===== src/rtl/musb_add_arbiter.sv =====
// Three-requester arbiter in front of one shared combinational 32-bit adder.
// Round-robin or fixed-priority grant; one operation in flight, IDLE -> EXEC -> RESP.
module musb_add_arbiter #(
    parameter int FIXED_PRIO = 0
) (
    input  logic        clk,
    input  logic        rst_n,
    input  logic [2:0]  req_valid,
    input  logic [95:0] req_a,
    input  logic [95:0] req_b,
    output logic [2:0]  req_ready,
    output logic [2:0]  resp_valid,
    output logic [31:0] resp_result,
    input  logic [2:0]  resp_ready,
    output logic [31:0] add_port_a,
    output logic [31:0] add_port_b,
    input  logic [31:0] add_result,
    output logic        busy
);

    // Handshake: a request transfers on a rising edge where req_valid[i] && req_ready[i];
    // a response transfers on a rising edge where resp_valid[w] && resp_ready[w].
    // req_ready is a combinational one-hot grant offered only in IDLE; resp_valid holds until taken.
    typedef enum logic [1:0] {
        ST_IDLE = 2'd0,
        ST_EXEC = 2'd1,
        ST_RESP = 2'd2
    } state_t;

    state_t      state;
    state_t      state_nxt;
    logic [1:0]  last_grant;
    logic [1:0]  grant_q;
    logic [31:0] op_a;
    logic [31:0] op_b;
    logic [31:0] result_q;

    logic [1:0]  start;
    logic [2:0]  rot;
    logic [1:0]  offset;
    logic [2:0]  wsum;
    logic [2:0]  wwrap;
    logic [1:0]  winner;
    logic [31:0] sel_a;
    logic [31:0] sel_b;

    // rot[k] is the valid bit of requester (start+k) mod 3, so the first set bit is the winner.
    always_comb begin
        start = ((FIXED_PRIO != 0) || (last_grant == 2'd2)) ? 2'd0 : last_grant + 2'd1;
        case (start)
            2'd1:    rot = {req_valid[0], req_valid[2], req_valid[1]};
            2'd2:    rot = {req_valid[1], req_valid[0], req_valid[2]};
            default: rot = req_valid;
        endcase
        if (rot[0])
            offset = 2'd0;
        else if (rot[1])
            offset = 2'd1;
        else
            offset = 2'd2;
        wsum   = {1'b0, start} + {1'b0, offset};
        wwrap  = wsum - 3'd3;
        winner = (wsum >= 3'd3) ? wwrap[1:0] : wsum[1:0];
    end

    always_comb begin
        sel_a = req_a[31:0];
        sel_b = req_b[31:0];
        case (winner)
            2'd1: begin
                sel_a = req_a[63:32];
                sel_b = req_b[63:32];
            end
            2'd2: begin
                sel_a = req_a[95:64];
                sel_b = req_b[95:64];
            end
            default: ;
        endcase
    end

    always_ff @(posedge clk or negedge rst_n) begin
        if (!rst_n) begin
            state      <= ST_IDLE;
            last_grant <= 2'd2;
            grant_q    <= 2'd0;
            op_a       <= 32'h0;
            op_b       <= 32'h0;
            result_q   <= 32'h0;
        end else begin
            state <= state_nxt;
            case (state)
                ST_IDLE: begin
                    if (|req_valid) begin
                        grant_q <= winner;
                        op_a    <= sel_a;
                        op_b    <= sel_b;
                    end
                end
                ST_EXEC: result_q <= add_result;
                ST_RESP: begin
                    if (resp_ready[grant_q])
                        last_grant <= grant_q;
                end
                default: ;
            endcase
        end
    end

    // The rst_n term keeps req_ready low while reset is held with requests pending.
    always_comb begin
        state_nxt   = state;
        req_ready   = 3'b000;
        resp_valid  = 3'b000;
        resp_result = 32'h0;
        add_port_a  = 32'h0;
        add_port_b  = 32'h0;
        busy        = (state != ST_IDLE);
        case (state)
            ST_IDLE: begin
                if (rst_n && (|req_valid)) begin
                    req_ready = 3'b001 << winner;
                    state_nxt = ST_EXEC;
                end
            end
            ST_EXEC: begin
                add_port_a = op_a;
                add_port_b = op_b;
                state_nxt  = ST_RESP;
            end
            ST_RESP: begin
                resp_valid  = 3'b001 << grant_q;
                resp_result = result_q;
                if (resp_ready[grant_q])
                    state_nxt = ST_IDLE;
            end
            default: state_nxt = ST_IDLE;
        endcase
    end

endmodule


===== config.mk =====
export PLATFORM = ihp-sg13g2
export DESIGN_NAME = musb_add_arbiter
export DESIGN_NICKNAME = d
export VERILOG_FILES = /design/src/rtl/musb_add_arbiter.sv
export SDC_FILE = /design/constraint.sdc
export NUM_CORES = 1
export LEC_CHECK = 0
export BUFFER_PORTS_ARGS = -buffer_cell sg13g2_buf_2
export CAP_MARGIN = 10
export CORE_MARGIN = 25
export CORE_UTILIZATION = 40
export CTS_CLUSTER_DIAMETER = 100
export DETAILED_ROUTE_END_ITERATION = 8
export PLACE_DENSITY = 0.79
export SYNTH_ARGS = -nofsm -noshare
export SYNTH_HDL_FRONTEND = slang
export SYNTH_SLANG_ARGS = --single-unit

===== constraint.sdc =====
create_clock -name clk -period 2.95 [get_ports clk]
set_clock_uncertainty 0.05 [all_clocks]
set_input_delay 0.59 -clock clk [delete_from_list [all_inputs] [get_ports clk]]
set_output_delay 0.59 -clock clk [all_outputs]
set_load 0.01 [all_outputs]

==> flow_metrics.tcl, run 1 <==
set metrics [dict create \
    grt_use_total_pct 9.10 \
    cts_sinks 102 \
    final_common_cell "buf_2" \
    synth_area_leaders "dfrbpq_1 49%, a22oi_1 14%, and2_1 8.7%, mux2_1 6.5%, a21oi_1 5.9%" \
    gp_congestion 0.606 \
    rrSetupSlack_ns 1.21 \
    grt_start_max_net_pins 17 \
    register_area_um2 5000 \
    violations "fanout limit" \
    path_max_fanout 8 \
    fmax_ghz 0.457 \
    place_hpwl_um 26600 \
    vias 5580 \
    slew_headroom_pct 89.3 \
    die_w_um 209 \
    area.growth.synth_to_final_pct 35.0 \
    end_kind "output pin" \
    htree_levels 4 \
    gr-total-overflow 0 \
    ant_nets 0 \
    cp-start-kind "flip-flop" \
    synth_seq_area_share_pct 49.4 \
    syn_nets 812 \
    status "finished, violations left" \
    port_buffers 334 \
    nets 1200 \
    routed_wl_um 31000 \
    syn_area_um2 10100 \
    vias_per_cell 5.72 \
    wl_per_cell_um 31.7 \
    antenna_cells 0 \
    rows 41 \
    tap_cells 0 \
    ys_ff_latch 102 \
    leakagePower_nw 780 \
    die_h_um 209 \
    cts_made_buffers 17 \
    num_io_pins 335 \
    tightest_slew_ns 0.268 \
    ir_drop_mv 7.93 \
    cts_setup_buffers 0 \
    finalCriticalPeriod_ns 2.19 \
    yosys.area.top_type "dfrbpq_1" \
    cts_resized 0 \
    multi_input_area_um2 3810 \
    drv_fanout 1 \
    arrival_ns 1.55 \
    clkLatencyLatePin_ns 0.29 \
    drive_above_1_share_pct 36.5 \
    drt_iter0_markers 256 \
    critPathKind "reg2out" \
    layout_common_cells "335 x buf_2, 129 x a22oi_1, 102 x dfrbpq_1" \
    final-max-slew-violation-count 0 \
    place_inst 949 \
    fillCellCount 1363 \
    hold_path_class "reg2reg" \
    hold_buffers 0 \
    syn_area_per_cell_um2 17.5 \
    rsz0062_at_grt "no" \
    path_clk_slew_ns 0.03 \
    detail_route.first_pass.iterations 4 \
    grt_pass1_vias 5960 \
    cts_tree "built" \
    drv_cap 0 \
    setup_tns_ns 0 \
    initial_core_util_pct 41.2 \
    period_share_pct 74.2 \
    dieArea_um2 43700 \
    stdcell_count 976 \
    clockBufferDepth 2 \
    grt_pass1_wl_um 44700 \
    core_um2 24500 \
    antenna_found_initial 0 \
    crit_required_ns 2.31 \
    utilization_pct 55.6 \
    yosys_warnings 1 \
    drc_errors 0 \
    hold_viol 0 \
    cts-root-buf "buf_8" \
    syn_inst 580 \
    hold_ws_ns 0.246 \
    setup_violations 0 \
    synth.distinct_cells 25 \
    synth_top_area_share_pct 49.4 \
    power.density_nw_per_um2 464 \
]
==> worst max-delay path, cell delays in order, from the launching register on <==
cell and delay [ns]:
dfrbpq_1 0.19, nor2b_1 0.27, buf_1 0.20, buf_1 0.20, buf_1 0.19, and2_1 0.13, buf_2 0.09
==> through the flow <==
step	setup slack, ns	area [um2]	total power [mW]
final	0.762	13700	6.34
after global routing	0.605	13700	6.68
after CTS	0.707	13700	6.38
after detailed placement	0.804	12900	5.11
after global placement	0.861	12900	5.05
after floorplan	1.15	10100	4.59
==> layout make-up <==
class | instances | area share (%)
multi-input cells | 356 | 27.9
clock inverters | 10 | 0.398
flip-flops and latches | 102 | 36.6
inverters | 68 | 2.71
repair buffers | 423 | 26.9
clock buffers | 17 | 5.49
==> power breakdown <==
part / total (mW) / internal, mW / switching, mW
clock network: 1.24 / 0.821 / 0.419
logic: 2.05 / 0.947 / 1.10
registers: 3.05 / 2.82 / 0.222
==> cells by family (layout without fill, tap and decap cells) <==
family	Yosys count	in the layout	synth area share, %
and+or+nand+nor	121	121	10.9
muxes	36	36	6.46
buffers and inverters	122	518	13.0
AOI/OAI and AO/OA	199	199	20.3
DFF	102	102	49.4
==> layer usage <==
metal | routed length [um] | part of all wire [%] | GRT usage (%)
Metal5 | 1 | 0.0032 | 0
Metal4 | 491 | 1.6 | 0.0885
Metal3 | 15200 | 49 | 16.0
Metal2 | 15300 | 50 | 20.8
==> flip-flops by register name, summed over array words and instances, names as in the netlist <==
name and count:
state 2, result_q 32, last_grant 2, op_b 32, grant_q 2, op_a 32
==> cells in the mapped netlist, drive strengths merged <==
library cell  instances
and2                 97
and3                  1
nor3                  3
or2                   2
mux2                 36
nor2b                 6
nand3                 1
nand2b                3
buf                  54
a21oi                67
nand2                 3
a22oi               129
inv                  68
nor2                  4
dfrbpq              102
a21o                  2
nor4                  1
o21ai                 1
==> worst paths after layout <==
kind | from | to | depth (start not counted)
max | state[0] | add_port_b[21] | 6
min | op_b[23] | op_b[23] | 2
max reg2reg | last_grant[0] | op_a[21] | 9
min reg2reg | op_b[23] | op_b[23] | 2
max in group asynchronous | rst_n | op_a[16] | 5
min in group asynchronous | rst_n | result_q[25] | 2
(Power assumes the default switching activity.)
==> run 2, diff against run 1 <==
==> constraint.sdc (replaced) <==
create_clock -name clk -period 2.1 [get_ports clk]
set_clock_uncertainty 0.05 [all_clocks]
set_input_delay 0.42 -clock clk [delete_from_list [all_inputs] [get_ports clk]]
set_output_delay 0.42 -clock clk [all_outputs]
set_load 0.01 [all_outputs]
==> run 2 against run 1 <==
Effect of this change: worst hold slack lost 0.0010 ns; clock-buffer cell count is the same; wire length grew 0.54%; sequential share of layout area shrank 0.16 points; via count grew 0.90%; power grew 41%; cell count grew 0.72%; die area is the same; global-route usage is essentially flat; largest cell class unchanged; critical path depth shrank 1; the flow still finishes with violations (fanout limit); largest power group unchanged.
==> flow_metrics.tcl, run 2 (synthesis results as in run 1) <==
set metrics [dict create \
    status "finished, violations left" \
    violations "fanout limit" \
    fmax_ghz 0.556 \
    final-max-slew-violation-count 0 \
    power.density_nw_per_um2 652 \
    gr-total-overflow 0 \
    die_w_um 209 \
    routed_wl_um 31200 \
    drt_iter0_markers 259 \
    wl_metal3_um 15100 \
    htree_levels 4 \
    cts_setup_buffers 0 \
    vias 5630 \
    port_buffers 334 \
    drv_cap 0 \
    cts-root-buf "buf_8" \
    period_share_pct 85.6 \
    whs_path_depth 2 \
    drv_fanout 1 \
    rrSetupSlack_ns 0.62 \
    slew_headroom_pct 88.7 \
    worst-path-buf-inv 3 \
    hold_path_class "reg2reg" \
    critPathKind "reg2out" \
    finalCriticalPeriod_ns 1.80 \
    tap_cells 0 \
    utilization_pct 55.9 \
    grt_start_max_net_pins 17 \
    layout_common_cells "340 x buf_2, 129 x a22oi_1, 102 x dfrbpq_1" \
    grt_pass1_vias 5902 \
    clockBufferDepth 2 \
    end_kind "output pin" \
    setup_tns_ns 0 \
    place_hpwl_um 26500 \
    top_regs "op_a (32), op_b (32), result_q (32)" \
    rows 41 \
    cts_sinks 102 \
    hold_viol 0 \
    seq_power_share_pct 47.8 \
    nets 1207 \
    p_comb_share_pct 32.8 \
    grt_pass1_wl_um 44800 \
    wl_metal4_um 563 \
    final_common_cell "buf_2" \
    cts_resized 0 \
    r2r_cells 8 \
    die_h_um 209 \
    wl_per_cell_um 31.7 \
    hold_buffers 0 \
    cp-start-kind "flip-flop" \
    setup_violations 0 \
    gp_congestion 0.604 \
    clkLatencyLatePin_ns 0.29 \
    p_total_mw 8.94 \
    p_sw_mw 2.47 \
    crit_slowest_cell "nor2b_1" \
    crit_required_ns 1.63 \
    area.growth.synth_to_final_pct 35.5 \
    vias_per_cell 5.73 \
    path_delay_family "buffers and inverters" \
    antenna_found_initial 0 \
    rsz0062_at_grt "no" \
    crit_path_frequent_cell "buf_1" \
    internal_power_mw 6.47 \
    antenna_cells 0 \
    arrival_ns 1.33 \
    hold_ws_ns 0.245 \
    wl_metal2_um 15500 \
    drive_above_1_share_pct 36.7 \
    path_clk_slew_ns 0.03 \
    cts_tree "built" \
    tightest_slew_ns 0.282 \
    crit_path_cell_trace "nor2b_1, buf_1, buf_1, and2_1, buf_2" \
    num_io_pins 335 \
    switching_share_pct 27.6 \
    drc_errors 0 \
    path_depth 5 \
    dieArea_um2 43700 \
    ir_drop_mv 7.91 \
    detail_route.first_pass.iterations 4 \
    cts_made_buffers 17 \
    critPathMaxStageDelay_ns 0.28 \
    core_um2 24500 \
    ant_nets 0 \
    grt_use_total_pct 9.09 \
    initial_core_util_pct 41.2 \
    pwr-share-clk_pct 19.4 \
    path_max_fanout 8 \
    leakagePower_nw 780 \
]
[run 2: path summary, 6_finish.rpt]
check                                    from              to
min in group asynchronous               rst_n        op_b[10]
worst max register to register  last_grant[1]        op_a[19]
worst min-delay path                 op_a[30]        op_a[30]
max in group asynchronous               rst_n        op_a[14]
worst min register to register       op_a[30]        op_a[30]
worst max-delay path                 state[1]  resp_result[5]
[run 2: per-layer routing]
layer / global-route usage (%) / up-vias / share of wire, %
Metal5: 0 / - / 0
Metal4: 0.0688 / 0 / 1.8
Metal3: 15.8 / 103 / 48
Metal2: 21.0 / 2621 / 50
Metal1: - / 2906 / -
[run 2: layout make-up]
| type | instances | area, um2 |
|---|---|---|
| inverters | 68 | 370 |
| clock inverters | 10 | 54.4 |
| repair buffers | 430 | 3740 |
| fillers | 1343 | 10800 |
| flip-flops and latches | 102 | 5000 |
| clock buffers | 17 | 749 |
| multi-input cells | 356 | 3810 |
[run 2: worst register-to-register path, stage delays in order, from the launching register on]
cell      delay, ns
dfrbpq_1       0.23
inv_1          0.07
nor4_2         0.14
a21o_2         0.12
buf_2          0.14
buf_1          0.16
buf_1          0.21
a22oi_1        0.12
a22oi_1        0.11
[run 2: power by group through the flow]
stage               logic (mW)  clock network [mW]  registers [mW]
global route              3.25                1.84            4.35
global placement          2.87                   0            4.27
floorplan                 2.26                   0            4.19
detailed placement        2.92                   0            4.30
finish                    2.93                1.73            4.27
CTS                       2.94                1.77            4.28
[run 2: stage by stage]
step                setup slack [ns]  cells  instance area [um2]
floorplan                      0.644    580                10100
global route                   0.153    983                13700
CTS                            0.259    983                13700
detailed placement             0.426    956                12900
finish                         0.301    983                13700
global placement               0.469    956                12900
